Note: the PDK is modified. The flow below ran on ASAP7 with modified .lib files, in which the cells' delays, pin capacitances and power were randomly rescaled. The results are therefore not those of the original ASAP7. The other PDK files (.lef, .gds, wire RC) are unchanged.

File: src/rtl/uart_rx_ahb_pkg.sv
// Shared definitions for the UART receive buffer AHB-Lite slave:
// register offsets, AHB encodings, register bit positions and the
// response state type.
package uart_rx_ahb_pkg;

    // Register byte offsets within the slave window
    localparam logic [7:0] OFF_DATA   = 8'h00;
    localparam logic [7:0] OFF_STATUS = 8'h04;
    localparam logic [7:0] OFF_CTRL   = 8'h08;
    localparam logic [7:0] OFF_CLEAR  = 8'h0C;

    // AHB transfer types
    localparam logic [1:0] HTRANS_IDLE   = 2'b00;
    localparam logic [1:0] HTRANS_BUSY   = 2'b01;
    localparam logic [1:0] HTRANS_NONSEQ = 2'b10;
    localparam logic [1:0] HTRANS_SEQ    = 2'b11;

    // AHB responses
    localparam logic HRESP_OKAY  = 1'b0;
    localparam logic HRESP_ERROR = 1'b1;

    // STATUS bit positions (count occupies [7:0])
    localparam int unsigned STATUS_EMPTY_BIT = 8;
    localparam int unsigned STATUS_FULL_BIT  = 9;
    localparam int unsigned STATUS_OVF_BIT   = 10;

    // CTRL bit positions
    localparam int unsigned CTRL_IRQ_EN_BIT = 0;
    localparam int unsigned CTRL_OVF_IE_BIT = 1;
    localparam int unsigned CTRL_THRESH_LSB = 8;

    // CLEAR bit positions
    localparam int unsigned CLEAR_FLUSH_BIT = 0;
    localparam int unsigned CLEAR_OVF_BIT   = 1;

    typedef enum logic [1:0] {
        RESP_IDLE,
        RESP_ERR1,
        RESP_ERR2
    } resp_state_t;

    // Word select of a register offset
    function automatic logic [1:0] reg_sel(input logic [7:0] off);
        return off[3:2];
    endfunction

endpackage

File: src/rtl/uart_rx_ahb_buffer_fifo.sv
// Synchronous FIFO for received bytes.
// Ports: HCLK/HRESETN (sync active-low reset), push/din write side,
// pop read side, flush empties the FIFO, dout shows the head entry,
// count/full/empty report occupancy.
module sync_fifo #(
    parameter int unsigned WIDTH = 8,
    parameter int unsigned DEPTH = 16
) (
    input  logic                     HCLK,
    input  logic                     HRESETN,
    input  logic                     push,
    input  logic [WIDTH-1:0]         din,
    input  logic                     pop,
    input  logic                     flush,
    output logic [WIDTH-1:0]         dout,
    output logic [$clog2(DEPTH):0]   count,
    output logic                     full,
    output logic                     empty
);

    localparam int unsigned PTR_W = $clog2(DEPTH);
    localparam int unsigned CNT_W = PTR_W + 1;

    logic [WIDTH-1:0] mem [DEPTH];
    logic [PTR_W-1:0] rd_ptr;
    logic [PTR_W-1:0] wr_ptr;
    logic             do_pop;
    logic             do_push;

    assign full  = (count == CNT_W'(DEPTH));
    assign empty = (count == '0);
    assign dout  = mem[rd_ptr];

    // A push into a full FIFO only lands when a pop frees a slot in the same cycle
    assign do_pop  = pop & ~empty & ~flush;
    assign do_push = push & (~full | do_pop) & ~flush;

    always_ff @(posedge HCLK) begin
        if (HRESETN && do_push) begin
            mem[wr_ptr] <= din;
        end
    end

    always_ff @(posedge HCLK) begin
        if (!HRESETN || flush) begin
            rd_ptr <= '0;
            wr_ptr <= '0;
            count  <= '0;
        end else begin
            if (do_pop) begin
                rd_ptr <= rd_ptr + 1'b1;
            end
            if (do_push) begin
                wr_ptr <= wr_ptr + 1'b1;
            end
            case ({do_push, do_pop})
                2'b10:   count <= count + 1'b1;
                2'b01:   count <= count - 1'b1;
                default: count <= count;
            endcase
        end
    end

endmodule

File: src/rtl/uart_rx_ahb_buffer.sv
// AHB-Lite MMIO slave buffering UART receive bytes.
// Ports: HCLK/HRESETN (sync active-low reset); RX_DATA/RX_VALID from the
// UART core; AHB-Lite slave HSEL/HADDR/HTRANS/HWRITE/HSIZE/HWDATA/HREADY
// in, HREADYOUT/HRESP/HRDATA out; IRQ level interrupt.
// Registers: 0x00 DATA (RO, pops), 0x04 STATUS (RO), 0x08 CTRL (RW),
// 0x0C CLEAR (WO). Offsets >= 0x10 give a two-cycle ERROR response.
module uart_rx_ahb_buffer
    import uart_rx_ahb_pkg::*;
#(
    parameter int unsigned DEPTH  = 16,
    parameter int unsigned CNT_W  = 5,
    parameter int unsigned ADDR_W = 8
) (
    input  logic              HCLK,
    input  logic              HRESETN,
    input  logic [7:0]        RX_DATA,
    input  logic              RX_VALID,
    input  logic              HSEL,
    input  logic [ADDR_W-1:0] HADDR,
    input  logic [1:0]        HTRANS,
    input  logic              HWRITE,
    input  logic [2:0]        HSIZE,
    input  logic [31:0]       HWDATA,
    input  logic              HREADY,
    output logic              HREADYOUT,
    output logic              HRESP,
    output logic [31:0]       HRDATA,
    output logic              IRQ
);

    resp_state_t       state, state_next;
    logic              acc, addr_err;
    logic              dp_valid, dp_write;
    logic [1:0]        dp_sel;
    logic              dp_rd, dp_wr;
    logic              pop, flush, clr_ovf, ctrl_wr, ovf_set;
    logic              irq_en, ovf_ie, ovf;
    logic [7:0]        thresh;
    logic [7:0]        head;
    logic [CNT_W-1:0]  count;
    logic              full, empty;
    logic [8:0]        count9, eff_thresh;
    logic              unused;

    assign unused = ^{HSIZE, HWDATA[31:16], HWDATA[7:2], HADDR[1:0]};

    assign acc      = HSEL & HREADY & HTRANS[1];
    assign addr_err = |HADDR[ADDR_W-1:4];

    // Only error-free accesses reach the data phase; errors are handled by the FSM alone
    always_ff @(posedge HCLK) begin
        if (!HRESETN) begin
            dp_valid <= 1'b0;
            dp_write <= 1'b0;
            dp_sel   <= '0;
        end else begin
            dp_valid <= acc & ~addr_err;
            if (acc) begin
                dp_write <= HWRITE;
                dp_sel   <= HADDR[3:2];
            end
        end
    end

    assign dp_rd   = dp_valid & ~dp_write;
    assign dp_wr   = dp_valid & dp_write;
    assign pop     = dp_rd & (dp_sel == reg_sel(OFF_DATA)) & ~empty;
    assign ctrl_wr = dp_wr & (dp_sel == reg_sel(OFF_CTRL));
    assign flush   = dp_wr & (dp_sel == reg_sel(OFF_CLEAR)) & HWDATA[CLEAR_FLUSH_BIT];
    assign clr_ovf = dp_wr & (dp_sel == reg_sel(OFF_CLEAR)) & HWDATA[CLEAR_OVF_BIT];
    assign ovf_set = RX_VALID & full & ~pop & ~flush;

    sync_fifo #(
        .WIDTH (8),
        .DEPTH (DEPTH)
    ) u_fifo (
        .HCLK    (HCLK),
        .HRESETN (HRESETN),
        .push    (RX_VALID),
        .din     (RX_DATA),
        .pop     (pop),
        .flush   (flush),
        .dout    (head),
        .count   (count),
        .full    (full),
        .empty   (empty)
    );

    always_ff @(posedge HCLK) begin
        if (!HRESETN) begin
            state  <= RESP_IDLE;
            irq_en <= 1'b0;
            ovf_ie <= 1'b0;
            thresh <= '0;
            ovf    <= 1'b0;
            IRQ    <= 1'b0;
        end else begin
            state <= state_next;
            if (ctrl_wr) begin
                irq_en <= HWDATA[CTRL_IRQ_EN_BIT];
                ovf_ie <= HWDATA[CTRL_OVF_IE_BIT];
                thresh <= HWDATA[CTRL_THRESH_LSB +: 8];
            end
            // A new overflow event outranks a simultaneous clear so it is never lost
            if (ovf_set) begin
                ovf <= 1'b1;
            end else if (clr_ovf) begin
                ovf <= 1'b0;
            end
            IRQ <= (irq_en & (count9 >= eff_thresh)) | (ovf_ie & ovf);
        end
    end

    assign count9     = 9'(count);
    assign eff_thresh = (thresh == '0)             ? 9'd1 :
                        (9'(thresh) > 9'(DEPTH))   ? 9'(DEPTH) : 9'(thresh);

    always_comb begin
        state_next = state;
        HREADYOUT  = 1'b1;
        HRESP      = HRESP_OKAY;
        case (state)
            RESP_IDLE: begin
                if (acc && addr_err) state_next = RESP_ERR1;
            end
            RESP_ERR1: begin
                HREADYOUT  = 1'b0;
                HRESP      = HRESP_ERROR;
                state_next = RESP_ERR2;
            end
            RESP_ERR2: begin
                HRESP      = HRESP_ERROR;
                state_next = (acc && addr_err) ? RESP_ERR1 : RESP_IDLE;
            end
            default: state_next = RESP_IDLE;
        endcase
    end

    always_comb begin
        HRDATA = '0;
        if (dp_rd) begin
            case (dp_sel)
                reg_sel(OFF_DATA):   HRDATA = empty ? 32'h0000_0100 : {24'b0, head};
                reg_sel(OFF_STATUS): begin
                    HRDATA[7:0]              = 8'(count);
                    HRDATA[STATUS_EMPTY_BIT] = empty;
                    HRDATA[STATUS_FULL_BIT]  = full;
                    HRDATA[STATUS_OVF_BIT]   = ovf;
                end
                reg_sel(OFF_CTRL): begin
                    HRDATA[CTRL_IRQ_EN_BIT]         = irq_en;
                    HRDATA[CTRL_OVF_IE_BIT]         = ovf_ie;
                    HRDATA[CTRL_THRESH_LSB +: 8]    = thresh;
                end
                default: HRDATA = '0;
            endcase
        end
    end

endmodule

File: config.mk
export PLATFORM = asap7
export DESIGN_NAME = uart_rx_ahb_buffer
export DESIGN_NICKNAME = d
export VERILOG_FILES = /design/src/rtl/uart_rx_ahb_pkg.sv /design/src/rtl/uart_rx_ahb_buffer_fifo.sv /design/src/rtl/uart_rx_ahb_buffer.sv
export SDC_FILE = /design/constraint.sdc
export NUM_CORES = 1
export LEC_CHECK = 0
export BC_NLDM_LIB_FILES = /design/modified/asap7sc7p5t_AO_RVT_FF_nldm_211120.lib /design/modified/asap7sc7p5t_INVBUF_RVT_FF_nldm_220122.lib /design/modified/asap7sc7p5t_OA_RVT_FF_nldm_211120.lib /design/modified/asap7sc7p5t_SIMPLE_RVT_FF_nldm_211120.lib /design/modified/asap7sc7p5t_SEQ_RVT_FF_nldm_220123.lib
export BUFFER_PORTS_ARGS = -buffer_cell BUFx2_ASAP7_75t_R
export CORE_MARGIN = 2.5
export CORE_UTILIZATION = 50
export CORNER = BC
export DETAILED_ROUTE_END_ITERATION = 6
export PLACE_DENSITY = 0.69
export SLEW_MARGIN = 20
export SYNTH_ARGS = -nofsm -noshare
export SYNTH_HDL_FRONTEND = slang
export SYNTH_SLANG_ARGS = --single-unit
File: constraint.sdc
# times in ps, capacitances in fF
create_clock -name HCLK -period 265 [get_ports HCLK]
set_input_delay 53 -clock HCLK [delete_from_list [all_inputs] [get_ports HCLK]]
set_output_delay 53 -clock HCLK [all_outputs]
set_load 2 [all_outputs]
File: asap7_excerpts/config.mk
# Some lines of asap7/config.mk
# The design's config.mk overrides what is set with ?=.
export DONT_USE_CELLS          = *x1p*_ASAP7* *xp*_ASAP7*
export DONT_USE_CELLS          += SDF* ICG*
export MIN_ROUTING_LAYER       ?= M2
export MIN_CLK_ROUTING_LAYER   ?= M4
export MAX_ROUTING_LAYER       ?= M7
File: asap7_excerpts/tech.lef
# Some lines of asap7/lef/asap7_tech_1x_201209.lef
LAYER M1
  TYPE ROUTING ;
  DIRECTION VERTICAL ;
  PITCH 0.036 ;
  WIDTH 0.018 ;
END M1
LAYER M2
  TYPE ROUTING ;
  DIRECTION HORIZONTAL ;
  WIDTH 0.018 ;
  PITCH 0.045 0.036 ;
END M2
LAYER M3
  TYPE ROUTING ;
  DIRECTION VERTICAL ;
  PITCH 0.036 ;
  WIDTH 0.018 ;
END M3
LAYER M4
  TYPE ROUTING ;
  DIRECTION HORIZONTAL ;
  PITCH 0.048 ;
  WIDTH 0.024 ;
END M4
LAYER M5
  TYPE ROUTING ;
  DIRECTION VERTICAL ;
  PITCH 0.048 ;
  WIDTH 0.024 ;
END M5
LAYER M6
  TYPE ROUTING ;
  DIRECTION HORIZONTAL ;
  PITCH 0.064 ;
  WIDTH 0.032 ;
END M6
LAYER M7
  TYPE ROUTING ;
  DIRECTION VERTICAL ;
  PITCH 0.064 ;
  WIDTH 0.032 ;
  TYPE ROUTING ;
  DIRECTION VERTICAL ;
END M7
# Some lines of asap7/lef/asap7sc7p5t_28_R_1x_220121a.lef
SITE asap7sc7p5t
  CLASS CORE ;
  SIZE 0.054 BY 0.270 ;
END asap7sc7p5t
File: asap7_excerpts/setRC.tcl
# Some lines of asap7/setRC.tcl
# kohm/um and fF/um, for estimates until the routed wires are extracted.
set_layer_rc -layer M2 -resistance 4.62311E-02 -capacitance 1.84542E-01
set_layer_rc -layer M3 -resistance 3.63251E-02 -capacitance 1.53955E-01
set_layer_rc -layer M4 -resistance 2.03083E-02 -capacitance 1.89434E-01
set_layer_rc -layer M5 -resistance 1.93005E-02 -capacitance 1.71593E-01
set_layer_rc -layer M6 -resistance 1.18619E-02 -capacitance 1.76146E-01
set_layer_rc -layer M7 -resistance 1.25311E-02 -capacitance 1.47030E-01
set_wire_rc -signal -resistance 3.23151E-02 -capacitance 1.73323E-01
set_wire_rc -clock -resistance 5.13971E-02 -capacitance 1.44549E-01
File: asap7_excerpts/modified/cells.lib
/* Modified .lib (not the original ASAP7 values) */
/* Excerpt of the modified library that the flow read. Cells: for some kinds of gate, the type with
   the most total area after synthesis of run 1. Some cells of the worst setup path after synthesis
   of run 1 are included. Delay tables are given for some arcs of that path, cut to the rows and
   columns near its slews and loads. Where several tables fit an arc's edges, the slowest sets its
   delay; tables that set no delay on this path are left out. Further tables are examples, with
   their first few index points only. Units and nominal conditions, the same in each file, are given
   once. Everything else is left out. */
/* /design/modified/asap7sc7p5t_AO_RVT_FF_nldm_211120.lib (modified) */
library (asap7sc7p5t_AO_RVT_FF_nldm_211120) {
  delay_model : table_lookup;
  capacitive_load_unit (1,ff);
  leakage_power_unit : "1pW";
  time_unit : "1ps";
  voltage_unit : "1V";
  input_threshold_pct_fall : 50;
  input_threshold_pct_rise : 50;
  nom_voltage : 0.77;
  output_threshold_pct_fall : 50;
  output_threshold_pct_rise : 50;
  slew_lower_threshold_pct_fall : 10;
  slew_lower_threshold_pct_rise : 10;
  slew_upper_threshold_pct_fall : 90;
  slew_upper_threshold_pct_rise : 90;
  lu_table_template (delay_template_7x7_x1) {
    variable_1 : input_net_transition;
    variable_2 : total_output_net_capacitance;
  }
  power_lut_template (power_template_7x7_x1) {
    variable_1 : input_transition_time;
    variable_2 : total_output_net_capacitance;
  }
  cell (AO21x1_ASAP7_75t_R) {
    area : 0.08748;
    leakage_power () {
      value : 123.023;
    }
    pin (Y) {
      direction : output;
      function : "(A1 * A2) + (B)";
      timing () {
        related_pin : "A1";
        timing_sense : positive_unate;
        timing_type : combinational;
        cell_rise (delay_template_7x7_x1) {
          index_1 ("5, 10, 20");
          index_2 ("0.72, 1.44");
          values ( \
            "10.4597, 12.3893", \
            "11.2044, 13.1372", \
            "12.4375, 14.4056" \
          );
        }
      }
      internal_power () {
        related_pin : "B";
        when : "(!A1 * !A2)";
        rise_power (power_template_7x7_x1) {
          index_1 ("5, 10");
          index_2 ("0.72, 1.44, 2.88");
          values ( \
            "0.220477, 0.230849, 0.239844", \
            "0.20989, 0.218425, 0.227735" \
          );
        }
      }
    }
    pin (A1) {
      direction : input;
      capacitance : 0.731609;
      rise_capacitance : 0.731609;
      fall_capacitance : 0.721684;
    }
    pin (A2) {
      direction : input;
      capacitance : 0.748324;
      rise_capacitance : 0.748324;
      fall_capacitance : 0.748121;
    }
    pin (B) {
      direction : input;
      capacitance : 0.748666;
      rise_capacitance : 0.739645;
      fall_capacitance : 0.748666;
    }
  }
}
/* /design/modified/asap7sc7p5t_INVBUF_RVT_FF_nldm_220122.lib (modified) */
library (asap7sc7p5t_INVBUF_RVT_FF_nldm_211120) {
  lu_table_template (delay_template_7x7_x1) {
    variable_1 : input_net_transition;
    variable_2 : total_output_net_capacitance;
  }
  cell (BUFx2_ASAP7_75t_R) {
    area : 0.0729;
    leakage_power () {
      value : 171.348;
    }
    pin (Y) {
      direction : output;
      function : "A";
    }
    pin (A) {
      direction : input;
      capacitance : 0.709762;
      rise_capacitance : 0.709762;
      fall_capacitance : 0.709348;
    }
  }
  cell (BUFx3_ASAP7_75t_R) {
    area : 0.08748;
    pin (Y) {
      direction : output;
      function : "A";
      timing () {
        related_pin : "A";
        timing_sense : positive_unate;
        timing_type : combinational;
        cell_fall (delay_template_7x7_x1) {
          index_1 ("5, 10, 20");
          index_2 ("5.76, 11.52");
          values ( \
            "12.2116, 15.7619", \
            "13.4017, 16.9534", \
            "15.685, 19.2462" \
          );
        }
      }
    }
    pin (A) {
      direction : input;
      capacitance : 0.853021;
      rise_capacitance : 0.85284;
      fall_capacitance : 0.853021;
    }
  }
  cell (INVx1_ASAP7_75t_R) {
    area : 0.04374;
    leakage_power () {
      value : 34.5732;
    }
    pin (Y) {
      direction : output;
      function : "!A";
      timing () {
        related_pin : "A";
        timing_sense : negative_unate;
        timing_type : combinational;
        cell_rise (delay_template_7x7_x1) {
          index_1 ("10, 20");
          index_2 ("1.44, 2.88, 5.76");
          values ( \
            "6.22841, 8.93762, 14.3333", \
            "8.20377, 11.4128, 16.8113" \
          );
        }
      }
    }
    pin (A) {
      direction : input;
      capacitance : 0.635856;
      rise_capacitance : 0.635821;
      fall_capacitance : 0.635856;
    }
  }
}
/* /design/modified/asap7sc7p5t_OA_RVT_FF_nldm_211120.lib (modified) */
library (asap7sc7p5t_OA_RVT_FF_nldm_211120) {
  lu_table_template (delay_template_7x7_x1) {
    variable_1 : input_net_transition;
    variable_2 : total_output_net_capacitance;
  }
  cell (OA211x2_ASAP7_75t_R) {
    area : 0.11664;
    leakage_power () {
      value : 201.062;
    }
    pin (Y) {
      direction : output;
      function : "(A1 * B * C) + (A2 * B * C)";
    }
    pin (A1) {
      direction : input;
      capacitance : 0.589871;
      rise_capacitance : 0.584937;
      fall_capacitance : 0.589871;
    }
    pin (A2) {
      direction : input;
      capacitance : 0.621757;
      rise_capacitance : 0.621373;
      fall_capacitance : 0.621757;
    }
    pin (B) {
      direction : input;
      capacitance : 0.476349;
      rise_capacitance : 0.476349;
      fall_capacitance : 0.469017;
    }
    pin (C) {
      direction : input;
      capacitance : 0.487514;
      rise_capacitance : 0.487514;
      fall_capacitance : 0.478665;
    }
  }
  cell (OA21x2_ASAP7_75t_R) {
    area : 0.10206;
    pin (Y) {
      direction : output;
      function : "(A1 * B) + (A2 * B)";
      timing () {
        related_pin : "B";
        timing_sense : positive_unate;
        timing_type : combinational;
        when : "(A1 * !A2)";
        cell_rise (delay_template_7x7_x1) {
          index_1 ("10, 20");
          index_2 ("1.44, 2.88, 5.76");
          values ( \
            "11.9971, 13.7816, 16.8469", \
            "13.2521, 15.0341, 18.1019" \
          );
        }
      }
    }
    pin (A1) {
      direction : input;
      capacitance : 0.674009;
      rise_capacitance : 0.665031;
      fall_capacitance : 0.674009;
    }
    pin (A2) {
      direction : input;
      capacitance : 0.706854;
      rise_capacitance : 0.706854;
      fall_capacitance : 0.706779;
    }
    pin (B) {
      direction : input;
      capacitance : 0.69359;
      rise_capacitance : 0.69359;
      fall_capacitance : 0.685885;
    }
  }
}
/* /design/modified/asap7sc7p5t_SIMPLE_RVT_FF_nldm_211120.lib (modified) */
library (asap7sc7p5t_SIMPLE_RVT_FF_nldm_250407) {
  lu_table_template (delay_template_7x7) {
    variable_1 : input_net_transition;
    variable_2 : total_output_net_capacitance;
  }
  power_lut_template (power_template_7x7) {
    variable_1 : input_transition_time;
    variable_2 : total_output_net_capacitance;
  }
  cell (AND3x1_ASAP7_75t_R) {
    area : 0.08748;
    cell_leakage_power : 96.0786;
    leakage_power () {
      value : 96.0786;
    }
    pin (Y) {
      direction : output;
      function : "(A * B * C)";
    }
    pin (A) {
      direction : input;
      capacitance : 0.79052;
      rise_capacitance : 0.789431;
      fall_capacitance : 0.79052;
    }
    pin (B) {
      direction : input;
      capacitance : 0.741061;
      rise_capacitance : 0.741061;
      fall_capacitance : 0.727544;
    }
    pin (C) {
      direction : input;
      capacitance : 0.780955;
      rise_capacitance : 0.780955;
      fall_capacitance : 0.766508;
    }
  }
  cell (AND5x1_ASAP7_75t_R) {
    area : 0.11664;
    pin (Y) {
      direction : output;
      function : "(A * B * C * D * E)";
      timing () {
        related_pin : "E";
        timing_sense : positive_unate;
        timing_type : combinational;
        cell_fall (delay_template_7x7) {
          index_1 ("20, 40, 80");
          index_2 ("5.76, 11.52");
          values ( \
            "24.1964, 33.7699", \
            "28.3443, 37.9246", \
            "34.3094, 43.92" \
          );
        }
      }
    }
    pin (A) {
      direction : input;
      capacitance : 0.684595;
      rise_capacitance : 0.682336;
      fall_capacitance : 0.684595;
    }
    pin (B) {
      direction : input;
      capacitance : 0.630457;
      rise_capacitance : 0.630457;
      fall_capacitance : 0.618199;
    }
    pin (C) {
      direction : input;
      capacitance : 0.628747;
      rise_capacitance : 0.628747;
      fall_capacitance : 0.615396;
    }
    pin (D) {
      direction : input;
      capacitance : 0.628358;
      rise_capacitance : 0.628358;
      fall_capacitance : 0.614275;
    }
    pin (E) {
      direction : input;
      capacitance : 0.67809;
      rise_capacitance : 0.67809;
      fall_capacitance : 0.662955;
    }
  }
  cell (FAx1_ASAP7_75t_R) {
    area : 0.20412;
    cell_leakage_power : 174.516;
    leakage_power () {
      value : 174.516;
    }
    pin (CON) {
      direction : output;
      function : "(!A * !B) + (!A * !CI) + (!B * !CI)";
      timing () {
        related_pin : "CI";
        timing_sense : negative_unate;
        timing_type : combinational;
        when : "(!A * B)";
        cell_rise (delay_template_7x7) {
          index_1 ("20, 40");
          index_2 ("0.72, 1.44, 2.88");
          values ( \
            "12.947, 15.7476, 21.2437", \
            "16.5871, 19.9927, 25.8157" \
          );
        }
      }
    }
    pin (SN) {
      direction : output;
      function : "(A * B * !CI) + (A * !B * CI) + (!A * B * CI) + (!A * !B * !CI)";
    }
    pin (A) {
      direction : input;
      capacitance : 2.3702;
      rise_capacitance : 2.3702;
      fall_capacitance : 2.36802;
    }
    pin (B) {
      direction : input;
      capacitance : 2.6007;
      rise_capacitance : 2.5969;
      fall_capacitance : 2.6007;
    }
    pin (CI) {
      direction : input;
      capacitance : 1.9155;
      rise_capacitance : 1.91289;
      fall_capacitance : 1.9155;
    }
  }
  cell (NAND2x1_ASAP7_75t_R) {
    area : 0.08748;
    cell_leakage_power : 86.8971;
    leakage_power () {
      value : 86.8971;
    }
    pin (Y) {
      direction : output;
      function : "(!A) + (!B)";
      timing () {
        related_pin : "A";
        timing_sense : negative_unate;
        timing_type : combinational;
        cell_rise (delay_template_7x7) {
          index_1 ("5, 10");
          index_2 ("0.72, 1.44, 2.88");
          values ( \
            "7.59984, 9.56206, 13.3763", \
            "9.2061, 11.18, 15.0203" \
          );
        }
      }
    }
    pin (A) {
      direction : input;
      capacitance : 1.21925;
      rise_capacitance : 1.21925;
      fall_capacitance : 1.1812;
    }
    pin (B) {
      direction : input;
      capacitance : 1.22102;
      rise_capacitance : 1.2192;
      fall_capacitance : 1.22102;
    }
  }
  cell (NOR2x1_ASAP7_75t_R) {
    area : 0.08748;
    cell_leakage_power : 103.214;
    leakage_power () {
      value : 103.214;
    }
    pin (Y) {
      direction : output;
      function : "(!A * !B)";
      timing () {
        related_pin : "A";
        timing_sense : negative_unate;
        timing_type : combinational;
        cell_rise (delay_template_7x7) {
          index_1 ("5, 10");
          index_2 ("0.72, 1.44");
          values ( \
            "6.0407, 7.72253", \
            "7.12574, 8.86125" \
          );
        }
      }
      internal_power () {
        related_pin : "B";
        rise_power (power_template_7x7) {
          index_1 ("5, 10");
          index_2 ("0.72, 1.44, 2.88");
          values ( \
            "0.909132, 0.930142, 0.94704", \
            "0.885773, 0.903196, 0.926158" \
          );
        }
      }
    }
    pin (A) {
      direction : input;
      capacitance : 1.1657;
      rise_capacitance : 1.12644;
      fall_capacitance : 1.1657;
    }
    pin (B) {
      direction : input;
      capacitance : 1.18148;
      rise_capacitance : 1.18148;
      fall_capacitance : 1.17939;
    }
  }
  cell (OR3x1_ASAP7_75t_R) {
    area : 0.08748;
    cell_leakage_power : 171.096;
    leakage_power () {
      value : 171.096;
    }
    pin (Y) {
      direction : output;
      function : "(A) + (B) + (C)";
    }
    pin (A) {
      direction : input;
      capacitance : 0.634084;
      rise_capacitance : 0.634084;
      fall_capacitance : 0.632893;
    }
    pin (B) {
      direction : input;
      capacitance : 0.594791;
      rise_capacitance : 0.583416;
      fall_capacitance : 0.594791;
    }
    pin (C) {
      direction : input;
      capacitance : 0.62688;
      rise_capacitance : 0.614168;
      fall_capacitance : 0.62688;
    }
  }
  cell (OR5x1_ASAP7_75t_R) {
    area : 0.11664;
    pin (Y) {
      direction : output;
      function : "(A) + (B) + (C) + (D) + (E)";
      timing () {
        related_pin : "D";
        timing_sense : positive_unate;
        timing_type : combinational;
        cell_fall (delay_template_7x7) {
          index_1 ("10, 20");
          index_2 ("0.72, 1.44");
          values ( \
            "18.8498, 20.724", \
            "19.8252, 21.6994" \
          );
        }
      }
    }
    pin (A) {
      direction : input;
      capacitance : 0.55032;
      rise_capacitance : 0.55032;
      fall_capacitance : 0.548473;
    }
    pin (B) {
      direction : input;
      capacitance : 0.506804;
      rise_capacitance : 0.495751;
      fall_capacitance : 0.506804;
    }
    pin (C) {
      direction : input;
      capacitance : 0.50486;
      rise_capacitance : 0.493271;
      fall_capacitance : 0.50486;
    }
    pin (D) {
      direction : input;
      capacitance : 0.505254;
      rise_capacitance : 0.492765;
      fall_capacitance : 0.505254;
    }
    pin (E) {
      direction : input;
      capacitance : 0.5448;
      rise_capacitance : 0.531515;
      fall_capacitance : 0.5448;
    }
  }
  cell (TIELOx1_ASAP7_75t_R) {
    area : 0.04374;
    cell_leakage_power : 1.94757;
    leakage_power () {
      value : 1.94757;
    }
    pin (L) {
      direction : output;
      function : "0";
    }
  }
  cell (XNOR2x1_ASAP7_75t_R) {
    area : 0.17496;
    cell_leakage_power : 246.268;
    leakage_power () {
      value : 246.268;
    }
    pin (Y) {
      direction : output;
      function : "(A * B) + (!A * !B)";
      timing () {
        related_pin : "B";
        timing_sense : positive_unate;
        timing_type : combinational;
        when : "A";
        cell_rise (delay_template_7x7) {
          index_1 ("5, 10");
          index_2 ("0.72, 1.44");
          values ( \
            "15.7544, 17.345", \
            "16.7723, 18.358" \
          );
        }
      }
    }
    pin (A) {
      direction : input;
      capacitance : 1.86615;
      rise_capacitance : 1.8166;
      fall_capacitance : 1.86615;
    }
    pin (B) {
      direction : input;
      capacitance : 1.88616;
      rise_capacitance : 1.87029;
      fall_capacitance : 1.88616;
    }
  }
}
/* /design/modified/asap7sc7p5t_SEQ_RVT_FF_nldm_220123.lib (modified) */
library (asap7sc7p5t_SEQ_RVT_FF_nldm_220123) {
  lu_table_template (delay_template_7x7) {
    variable_1 : input_net_transition;
    variable_2 : total_output_net_capacitance;
  }
  power_lut_template (passive_power_template_7x1) {
    variable_1 : input_transition_time;
  }
  cell (DFFHQNx1_ASAP7_75t_R) {
    area : 0.2916;
    leakage_power () {
      value : 183.852;
    }
    pin (QN) {
      direction : output;
      function : "IQN";
      timing () {
        related_pin : "CLK";
        timing_sense : non_unate;
        timing_type : rising_edge;
        cell_fall (delay_template_7x7) {
          index_1 ("5, 10, 20");
          index_2 ("5.76, 11.52, 23.04");
          values ( \
            "32.2723, 41.73, 59.1747", \
            "33.2506, 42.6988, 60.154", \
            "34.9868, 44.4544, 61.8909" \
          );
        }
      }
    }
    pin (CLK) {
      direction : input;
      capacitance : 0.558551;
      rise_capacitance : 0.55367;
      fall_capacitance : 0.558551;
      internal_power () {
        when : "(!D * !QN)";
        fall_power (passive_power_template_7x1) {
          index_1 ("5, 10");
          values ( \
            "0.883225, 0.876096" \
          );
        }
      }
    }
    pin (D) {
      direction : input;
      capacitance : 0.664844;
      rise_capacitance : 0.664844;
      fall_capacitance : 0.662604;
    }
    ff (IQN,IQNN) {
      clocked_on : "CLK";
      next_state : "!D";
    }
  }
}
The following results are with the modified .lib, not the original.
# Word level (Yosys, flattened, before mapping)
# Memory sizes are Yosys's and may differ from the RTL's. A register that Yosys moved wholly into a read port is not among the register bits.
# Index checks and enable logic that the tools add are counted.
# Widths: inputs -> output; s select.
[totals]
latch_bits = 0
rom_bits = 0
regBits = 31
input_bits = 59
memories = 1
ram_bits = 128
output_inout_bits = 35
elab_cells = 88
[op_classes]
n_addsub = 4
reduce_logical = 12
n_bitwise = 28
order_cmp = 2
n_eq_ne = 9
div = 0
n_mux = 20
multipliers = 0
n_shift = 0
[memory_table]
columns = ["memory", "words", "word_bits", "read_ports", "rd_clocked_by_memory_dff", "write_ports", "line", "source"]
rows = [
  ["u_fifo.mem", 16, 8, 1, 1, 1, "uart_rx_ahb_buffer_fifo.sv:24", "logic [WIDTH-1:0] mem [DEPTH];"],
]
[op_table]
columns = ["op", "n"]
rows = [
  ["$and 1x1->1", 20],
  ["$pmux 5 s2", 2],
  ["$mux 16", 1],
  ["$mux 8", 2],
  ["$pmux 2 s3", 2],
  ["$pmux 6 s2", 1],
  ["$ge 5x9->1", 1],
  ["$mux 9", 1],
  ["$pmux 3 s3", 1],
  ["$add 4x1->4 const B", 2],
  ["$eq 2x2->1 const B", 4],
  ["$gt 8x5->1 const B", 1],
  ["$logic_not 8->1", 1],
  ["$mux 4", 2],
  ["$mux 1", 7],
  ["$eq 2x1->1 const B", 3],
  ["$not 1->1", 6],
  ["$add 5x1->5 const B", 1],
  ["$eq 5x5->1 const B", 1],
  ["$logic_not 5->1", 1],
  ["$sub 5x1->5 const B", 1],
  ["$logic_not 2->1", 2],
  ["$reduce_bool 2->1", 2],
  ["$reduce_or 4->1", 1],
  ["7 further kinds", 9],
]

# Longest topological paths before layout
# Gate-level depths: netlist of run 1.
[logic_depth]
ltp_word = 12
ltp_mapped = 12
ltp_nobuf = 10

# Cells and area by module
# From an unflattened synthesis of run 1, not the netlist that was laid out.
[unflattened]
cells_unflattened = 950
area_unflattened_um2 = 116.800
[by_module_without_submodules]
columns = ["module", "n_inst", "seq_area_each_um2", "cells_each", "area_per_inst_um2"]
rows = [
  ["sync_fifo", 1, 42.282, 814, 100.894],
  ["uart_rx_ahb_buffer", 1, 5.249, 136, 15.907],
]

# Worst setup path after synthesis of run 1
# No wires, ideal clock.
[synth_path]
path_type = "flip-flop to flip-flop"
startpoint = "register u_fifo.count[3]"
endpoint = "register u_fifo.count[3]"
path_stages_with_launch = 11
n_path_buf = 1
t_arrival_ps = 189.6
setup_time_ps = 9.5
synth_period_minus_slack_ps = 199.1
setup_slack_ps = 65.9
required_ps = 255.5
path_cell_list = "DFFHQNx1 AND5x1 OR5x1 BUFx3 INVx1 FAx1 FAx1 XNOR2x1 OA21x2 XNOR2x1 AND2x2"
[synth_between]
elab_chain_cells = 10
word_cells_on_any_way = 16
classes_between = "2 x add/sub; 3 x eq/ne; 1 x mux; 8 x bitwise; 2 x reduce/logical"
[synth_rtl]
columns = ["item", "line", "source"]
rows = [
  ["from (decl)", "uart_rx_ahb_buffer_fifo.sv:16", "output logic [$clog2(DEPTH):0] count,"],
  ["from (signal assigned)", "uart_rx_ahb_buffer_fifo.sv:57", "2'b10: count <= count + 1'b1;"],
  ["from (signal assigned)", "uart_rx_ahb_buffer_fifo.sv:58", "2'b01: count <= count - 1'b1;"],
  ["from (signal assigned)", "uart_rx_ahb_buffer_fifo.sv:59", "default: count <= count;"],
  ["$logic_not 5->1", "uart_rx_ahb_buffer_fifo.sv:31", "assign empty = (count == '0);"],
  ["$not 1->1", "uart_rx_ahb_buffer_fifo.sv:35, uart_rx_ahb_buffer.sv:67", ""],
  ["$and 1x1->1", "uart_rx_ahb_buffer.sv:67", "assign pop = dp_rd & (dp_sel == reg_sel(OFF_DATA)) & ~empty;"],
  ["$and 1x1->1 (2 in a row)", "uart_rx_ahb_buffer_fifo.sv:35", "assign do_pop = pop & ~empty & ~flush;"],
  ["$or 1x1->1", "uart_rx_ahb_buffer_fifo.sv:36", "assign do_push = push & (~full | do_pop) & ~flush;"],
  ["$and 1x1->1 (2 in a row)", "uart_rx_ahb_buffer_fifo.sv:36", ""],
  ["$eq 2x1->1 or $eq 2x2->1 (tied branches)", "uart_rx_ahb_buffer_fifo.sv:56", "case ({do_push, do_pop})"],
  ["$pmux 5 s2 or $reduce_bool 2->1 (tied branches)", "--", ""],
]
# Several ways; a longest one is shown, not always the timed one.
# A chain may end at the register's enable or synchronous reset.

# Cells and area after synthesis of run 1, for the excerpt's cell types
[synth_cell_usage]
columns = ["lib_cell", "n", "area_um2"]
rows = [
  ["DFFHQNx1", 163, 47.531],
  ["NOR2x1", 128, 11.197],
  ["AO21x1", 115, 10.060],
  ["OA211x2", 83, 9.681],
  ["NAND2x1", 86, 7.523],
  ["INVx1", 92, 4.024],
  ["BUFx2", 54, 3.937],
  ["AND3x1", 39, 3.412],
  ["OR3x1", 39, 3.412],
  ["OA21x2", 19, 1.939],
  ["BUFx3", 6, 0.525],
  ["XNOR2x1", 3, 0.525],
  ["FAx1", 2, 0.408],
  ["AND5x1", 1, 0.117],
  ["OR5x1", 1, 0.117],
  ["TIELOx1", 1, 0.044],
  ["types not in the excerpt (24)", 107, 13.618],
  ["all cells", 939, 118.069],
]

# Worst setup path after synthesis of run 1, arc by arc
# No wires, ideal clock.
[synth_launch]
path_type = "flip-flop to flip-flop"
launch_clock_arrival_ps = 0.0
[synth_path_arcs]
columns = ["lib_cell", "pins", "edges", "in_slew_ps", "fanout", "output_load_fF", "arc_delay_ps"]
rows = [
  ["DFFHQNx1", "CLK to QN", "rise to fall", 0.0, 6, 5.86, 31.5],
  ["AND5x1", "E to Y", "fall to fall", 24.7, 5, 3.91, 22.1],
  ["OR5x1", "D to Y", "fall to fall", 15.8, 1, 0.85, 19.8],
  ["BUFx3", "A to Y", "fall to fall", 7.1, 5, 7.04, 13.5],
  ["INVx1", "A to Y", "fall to rise", 10.9, 1, 1.91, 7.3],
  ["FAx1", "CI to CON", "rise to fall", 10.0, 2, 2.55, 14.5],
  ["FAx1", "CI to CON", "fall to rise", 24.7, 1, 1.82, 18.2],
  ["XNOR2x1", "A to Y", "rise to rise", 27.7, 1, 0.69, 21.7],
  ["OA21x2", "B to Y", "rise to rise", 16.6, 1, 1.87, 13.4],
  ["XNOR2x1", "B to Y", "rise to rise", 7.1, 1, 0.70, 16.1],
  ["AND2x2", "B to Y", "rise to rise", 16.5, 1, 0.66, 11.6],
]
[synth_path_end]
t_arrival_ps = 189.6
required_ps = 255.5
setup_slack_ps = 65.9

The following results are with the modified .lib, not the original.
==> out/results.txt, run 1 <==
Period minus WS final -> 267 ps
number of nets in the finished design -> 1003
worst reg-to-reg path cell count -> 9
relative contribution of the clock network to total power -> 40.8%
main area contributors after synthesis -> DFFHQNx1, NOR2x1, AO21x1
critical-path maximum fanout -> 46
number of vias per cell after detailed routing -> 7.05
async set or reset register ratio after synthesis -> 0%
cell chain of the critical path -> BUFx10 > NAND2x1 > OA211x2 > OR3x1 > AND3x1 > OAI21x1 > OAI21x1 > BUFx2
most common cell after layout, fill and taps aside -> DFFHQNx1
family of cells with the greatest summed delay on the critical path -> simple AND/OR/NAND/NOR gates
hpwl dp -> 1460 um
H-tree level count -> 4
Layout Area Growth over Synthesis -> 5.98%
Initial DRC Count -> 168
first-pass GRT wire length -> 3480 um
summed negative setup slack over all endpoints -> -1.57 ps
final core utilization -> 54.2%
maximum capacitance violations -> 0
Min-Delay Path Depth -> 2
Finish-stage setup viols -> 1
final slew viol count -> 0
cell at the root of the clock tree -> BUFx4
cts hold-fix bufs -> 0
maximum operating frequency -> 3.75 GHz
status -> finished with violations
first-pass detailed-route iteration total -> 4
antenna-violating nets left -> 0
maximum clock path buffer count -> 2
FF+latch count, synth -> 163
worst slew pin tran -> 96.1 ps
combined area of all synthesized cells -> 118 um^2
P_leak -> 133 nW
hold worst-path end -> thresh[3]$_SDFFE_PN0P_
CP max stage delay -> 35 ps
TritonCTS Sinks -> 163
endpoint type of the worst setup path -> primary output
most frequent cells in the layout -> DFFHQNx1, NOR2x1, AO21x1, INVx1, NAND2x1
vias in the first global route -> 6842
Die Area -> 415 um^2
element type at the critical path start -> flip-flop
power density cells -> 24200 nW/um^2
Crit Path Class -> reg -> out
worst relative slew slack -> 70.0%
failing checks -> negative setup slack
top cell type by total area after synthesis -> DFFHQNx1
clock tree from TritonCTS -> built
die height -> 20.4 um
proportion of layout cells with a drive suffix above 1 -> 25.7%
count of unique library cells instantiated by Yosys -> 40
startpoint of the worst-slack reg-to-reg timing path -> u_fifo.count[2]$_SDFFE_PP0P_
GRT Overall Usage -> 6.50%
drt total wl -> 2220 um
core area -> 231 um^2
most frequently used flop master after synthesis -> DFFHQNx1
number of instances in the synthesized netlist -> 939
largest net degree at the start of global routing -> 47
Diodes inserted -> 0
count of port buffers added during placement -> 49
synthesized area divided by synthesized cell count -> 0.126 um^2
fraction of synthesized cell area taken by the top area cell type -> 40.3%
sequential cell fraction of total power -> 45.1%
routed length per placed instance -> 2.08 um
Final Hold Fails -> 0
CP Buf/Inv Count -> 2
Combinational Power Share -> 14.0%
effective utilization at floorplan -> 51.1%
Crit path top cell by count -> OAI21x1
reported net switching power -> 656 uW
total number of cells along the worst setup path -> 8
horizontal die dimension -> 20.4 um
via total after detailed routing -> 7521
highest ir drop seen on vdd -> 9.17 mV
crit share post-route -> 101%
final critical-path setup slack -> -1.57 ps
RSZ-0062 raised after global routing -> no
remaining routing DRC violations -> 0
clock-pin slew reported for the worst setup and hold paths after clock tree synthesis -> 12 ps
cts bufs inserted -> 17
boundary pin count -> 94
end of the worst register-to-register path -> u_fifo.count[3]$_SDFFE_PP0P_
global route total overflow -> 0
required time of the critical path -> 212 ps
register-to-register path setup slack -> 56 ps
Yosys Warn Count -> 1
standard-cell row count -> 56
Slowest-stage cell, CP -> DFFHQNx2
classification of the worst-slack hold path -> in -> reg
worst skew pair latency -> 50 ps
Arrival @ worst endpoint -> 214 ps
net switching share of the total power -> 21.7%
Internal Pwr Total -> 2.37 mW
global placement routability congestion -> 0.526
skew final -> 4.74 ps
start point of the worst hold path -> HWDATA[11]
portion of the post-synthesis area used by sequential elements -> 40.3%
==> flip-flops by register name (all words and copies together), names as in the netlist, 2 cells and up, named ones only <==
register and flops:
thresh 8, u_fifo.count 5, state 2, u_fifo.rd_ptr 4, dp_sel 2, u_fifo.mem 128
u_fifo.wr_ptr 4
==> layout make-up <==
class                           instances  area [um^2]
Fill cell                            1213          106
Tap cell                              112         3.27
Timing Repair Buffer                   58         4.56
Multi-Input combinational cell        593         57.5
Sequential cell                       163         47.5
Inverter                               93         4.08
Tie cell                               16        0.700
Clock inverter                         10         2.65
Clock buffer                           22         4.83
==> per-layer routing <==
layer / wire, um / up-vias / global-route usage (%) / part of all wire, %
M5: 87 / 0 / 2.02 / 3.9
M7: 0 / - / 0 / 0
M2: 938 / 4052 / 15.0 / 42
M1: - / 3086 / - / -
M4: 163 / 60 / 1.84 / 7.3
M6: 0 / 0 / 0 / 0
M3: 1030 / 323 / 12.7 / 46
==> power groups by stage <==
stage | clock network [mW] | registers (mW) | logic (mW)
after CTS | 1.24 | 1.37 | 0.423
after global placement | 0 | 1.40 | 0.420
after detailed placement | 0 | 1.40 | 0.422
after global routing | 1.26 | 1.37 | 0.440
after floorplan | 0 | 1.40 | 0.412
final | 1.24 | 1.37 | 0.424
==> synth_stat cells, drive strengths merged (7+ instances only) <==
cell    number
BUF         89
OR3         39
DFFHQN     163
AND4        11
OA211       83
INV         93
NOR2       132
AO21       126
OAI21        7
AND2        13
AND3        39
NAND2       87
OA21        19
==> how the worst max path moves through the flow <==
stage | to | slack (ps)
final | HRDATA[4] | -2
after global routing | HRDATA[1] | 0.7
after CTS | HRDATA[0] | 0.9
after detailed placement | u_fifo.count[3]$_SDFFE_PP0P_ | 50
after global placement | u_fifo.count[3]$_SDFFE_PP0P_ | 51
after floorplan | u_fifo.count[3]$_SDFFE_PP0P_ | 66
==> repair_timing <==
| action | CTS | global route |
|---|---|---|
| resized for setup | 0 | 4 |
| endpoints found under the setup margin | 0 | 5 |
| setup buffers | 0 | 1 |
==> stage by stage <==
step                hold slack [ps]  std cells  instance area, um^2  total power, mW  worst slack (ps)
floorplan                      26.6        954                  119             1.81              65.9
global placement               27.4       1034                  117             1.82              51.4
detailed placement             27.7       1034                  117             1.82              50.3
CTS                            15.6       1066                  125             3.03             0.920
global route                   15.5       1067                  125             3.07             0.748
finish                         16.7       1067                  125             3.02             -1.57
==> cells by family (layout without fill, tap and decap cells) <==
family          Yosys count  after routing  synth area share, %
simple gates            335            335                 25.7
compound gates          247            247                 21.4
buf+inv                 182            183                 11.0
flops                   163            163                 40.3
xor+xnor                  8              8                 1.12
fa+ha+maj                 3              3                0.457
other cells               1             16               0.0370
No activity file was read; power rests on OpenSTA's default activity.
==> run 2, diff against run 1 <==
--- a/config.mk
+++ b/config.mk
@@ -8,3 +8,3 @@
 export BC_NLDM_LIB_FILES = /design/modified/asap7sc7p5t_AO_RVT_FF_nldm_211120.lib /design/modified/asap7sc7p5t_INVBUF_RVT_FF_nldm_220122.lib /design/modified/asap7sc7p5t_OA_RVT_FF_nldm_211120.lib /design/modified/asap7sc7p5t_SIMPLE_RVT_FF_nldm_211120.lib /design/modified/asap7sc7p5t_SEQ_RVT_FF_nldm_220123.lib
-export BUFFER_PORTS_ARGS = -buffer_cell BUFx2_ASAP7_75t_R
+export BUFFER_PORTS_ARGS = -buffer_cell BUFx4_ASAP7_75t_R
 export CORE_MARGIN = 2.5
==> constraint.sdc (replaced) <==
# times in ps, capacitances in fF
create_clock -name HCLK -period 265 [get_ports HCLK]
set_input_delay 66.25 -clock HCLK [delete_from_list [all_inputs] [get_ports HCLK]]
set_output_delay 66.25 -clock HCLK [all_outputs]
set_load 2 [all_outputs]
The following results are with the modified .lib, not the original.
==> run 2 against run 1 <==
Compared with the run above: the run still ends with negative setup slack unresolved; global-route usage shrank 0.091 points; sequential power hardly changed; final cell count up 1.8%; critical path depth grew 1; clock skew down 0.34 ps; flip-flop and latch count did not move; clock power rose by 6%; wire length rose by 2.4%; count of clock-buffer cells in the layout stayed put; critical endpoint is now HRDATA[0]; largest power group unchanged.
==> out/results.txt, run 2 (synthesis results as in run 1) <==
maximum capacitance violations -> 0 (unchanged)
CP max stage delay -> 35 ps (about the same)
remaining routing DRC violations -> 0 (unchanged)
horizontal die dimension -> 20.4 um (unchanged)
TritonCTS Sinks -> 163 (unchanged)
antenna-violating nets left -> 0 (unchanged)
endpoint type of the worst setup path -> primary output
final critical-path setup slack -> -1.38 ps (+0.192 ps)
first-pass detailed-route iteration total -> 4 (unchanged)
top register by number of flip-flops -> u_fifo.mem
routed length per placed instance -> 2.10 um (+0.64%)
worst reg-to-reg path cell count -> 9 (unchanged)
cts bufs inserted -> 17 (unchanged)
register-to-register path setup slack -> 56 ps (about the same)
sequential cell area in the final layout -> 47.5 um^2 (unchanged)
failing checks -> negative setup slack
hold worst-path end -> state[1]$_SDFFE_PN0P_
Arrival @ worst endpoint -> 200 ps (-13 ps)
DP Worst Slack -> 32.8 ps (-17.6 ps)
Layout Area Growth over Synthesis -> 9.92%
maximum clock path buffer count -> 2 (unchanged)
Period minus WS final -> 266 ps (-0.192 ps)
start point of the worst hold path -> state[1]$_SDFFE_PN0P_
worst relative slew slack -> 73.5% (+3.5 points)
number of nets in the finished design -> 1022 (+1.9%)
Final Hold Fails -> 0 (unchanged)
summed negative setup slack over all endpoints -> -1.47 ps (+0.0996 ps)
largest registers -> u_fifo.mem: 128 flops, thresh: 8 flops, u_fifo.count: 5 flops
largest net degree at the start of global routing -> 52 (+11%)
most frequent cells in the layout -> DFFHQNx1, NOR2x1, AO21x1, INVx1, NAND2x1
cell chain of the critical path -> BUFx6f > BUFx12f > NAND2x1 > OA211x2 > OR3x1 > AND3x1 > OA21x2 > AO21x1 > BUFx4f
crit share post-route -> 101% (about the same)
hpwl dp -> 1490 um (+1.6%)
global route total overflow -> 0 (unchanged)
effective utilization at floorplan -> 51.1% (unchanged)
standard-cell row count -> 56 (unchanged)
clock-pin slew reported for the worst setup and hold paths after clock tree synthesis -> 12 ps (about the same)
status -> finished with violations
maximum operating frequency -> 3.75 GHz (about the same)
most common cell after layout, fill and taps aside -> DFFHQNx1
critical-path maximum fanout -> 7 (-85%)
die height -> 20.4 um (unchanged)
element type at the critical path start -> flip-flop
cell at the root of the clock tree -> BUFx4
required time of the critical path -> 199 ps (-13 ps)
routed length on M3 -> 1080 um (+4.4%)
count of port buffers added during placement -> 49 (unchanged)
via total after detailed routing -> 7619 (+1.3%)
vias in the first global route -> 6782 (-0.88%)
Die Area -> 415 um^2 (unchanged)
end of the worst register-to-register path -> u_fifo.count[3]$_SDFFE_PP0P_
Diodes inserted -> 0 (unchanged)
WL M2 -> 940 um (+0.21%)
Slowest-stage cell, CP -> DFFHQNx2
drt total wl -> 2280 um (+2.4%)
total design power -> 3.11 mW (+2.8%)
boundary pin count -> 94 (unchanged)
multi-input logic area -> 57.5 um^2 (unchanged)
fillers -> 1191 (-1.8%)
proportion of layout cells with a drive suffix above 1 -> 27.2% (+1.6 points)
Min-Delay Path Depth -> 1 (-1)
Final Non-Filler Cells -> 1086 (+1.8%)
post-placement cell count -> 1042 (+0.77%)
first-pass GRT wire length -> 3430 um (-1.4%)
global placement routability congestion -> 0.535 (+1.7%)
classification of the worst-slack hold path -> reg -> reg
power density cells -> 23900 nW/um^2 (-0.92%)
worst skew pair latency -> 50 ps (about the same)
startpoint of the worst-slack reg-to-reg timing path -> u_fifo.count[3]$_SDFFE_PP0P_
RSZ-0062 raised after global routing -> yes
H-tree level count -> 4 (unchanged)
clock tree from TritonCTS -> built
number of flip-flops in the largest register -> 128 (unchanged)
cts hold-fix bufs -> 0 (unchanged)
Finish-stage setup viols -> 2 (+1)
core area -> 231 um^2 (unchanged)
number of vias per cell after detailed routing -> 7.02 (-0.47%)
Initial DRC Count -> 148 (-12%)
final slew viol count -> 0 (unchanged)
M4 wire length -> 177 um (+8.6%)
skew final -> 4.40 ps (-0.338 ps)
P_leak -> 147 nW (+11%)
Crit Path Class -> reg -> out
highest ir drop seen on vdd -> 11.9 mV (+29%)
GRT Overall Usage -> 6.41% (-0.091 points)
worst slew pin tran -> 84.8 ps (-11.3 ps)
==> run 2: cell types whose count changed in the layout (fill, tap and decap cells not counted), moves of 2 or more <==
| cell | before | now |
|---|---|---|
| BUFx6f | 1 | 6 |
| BUFx2 | 49 | 0 |
| BUFx3 | 6 | 15 |
| INVx5 | 2 | 0 |
| BUFx12f | 0 | 2 |
| BUFx4 | 1 | 45 |
| BUFx4f | 1 | 8 |
==> run 2: layout make-up <==
class	count	area share, %
clock buffer	22	3.92
clock inverter	10	2.28
inverter	93	3.16
multi-input combinational	593	44.3
sequential	163	36.6
tap	112	2.52
tie	16	0.539
timing repair buffer	77	6.65
==> run 2: worst max path at each step <==
| stage | startpoint | endpoint | slack, ps | depth (start not counted) |
|---|---|---|---|---|
| after floorplan | RX_VALID | u_fifo.count[3]$_SDFFE_PP0P_ | 56 | 9 |
| after global placement | RX_VALID | u_fifo.count[3]$_SDFFE_PP0P_ | 36 | 9 |
| after detailed placement | RX_VALID | u_fifo.count[3]$_SDFFE_PP0P_ | 33 | 9 |
| after CTS | flip-flop | HRDATA[0] | -4 | 8 |
| after global routing | flip-flop | HRDATA[0] | -8 | 9 |
| final | flip-flop | HRDATA[0] | -1 | 9 |
==> run 2: per-stage QoR <==
stage	instance area, um^2	hold slack [ps]	util, %
final	130	28.3	56.2
after global routing	130	29.5	56.2
after CTS	128	28.2	55.3
after detailed placement	120	27.7	51.8
after global placement	120	27.7	51.8
after floorplan	119	26.6	-
==> run 2: routing by layer <==
layer | share of wire, % | global-route usage (%) | up-vias
M7 | 0 | 0 | -
M6 | 0 | 0 | 0
M5 | 3.6 | 1.97 | 0
M4 | 7.8 | 1.97 | 56
M3 | 47 | 12.3 | 329
M2 | 41 | 14.9 | 4110
M1 | - | - | 3124
==> run 2: repair_timing <==
item / in CTS / in global routing
setup buffers: 0 / 7
pin swaps: 0 / 7
gates cloned: 0 / 5
gates resized for setup: 10 / 23
hold endpoints to repair: 0 / 0
setup endpoints to repair: 4 / 8
==> run 2: power breakdown <==
group          total [mW]  internal (mW)  switching (mW)  leakage (nW)
Combinational       0.435          0.303           0.132           108
Clock                1.31          0.837           0.470          11.1
Sequential           1.37           1.29          0.0728          27.5
Total                3.11           2.43           0.675           147
==> run 2: worst max-delay path, delay by kind of cell (launching register included) <==
kind | cells | cell delay (ps)
flip-flops | 1 | 35
AO/OA/AOI/OAI | 3 | 46
buffers and inverters | 3 | 37
AND/OR/NAND/NOR | 3 | 28
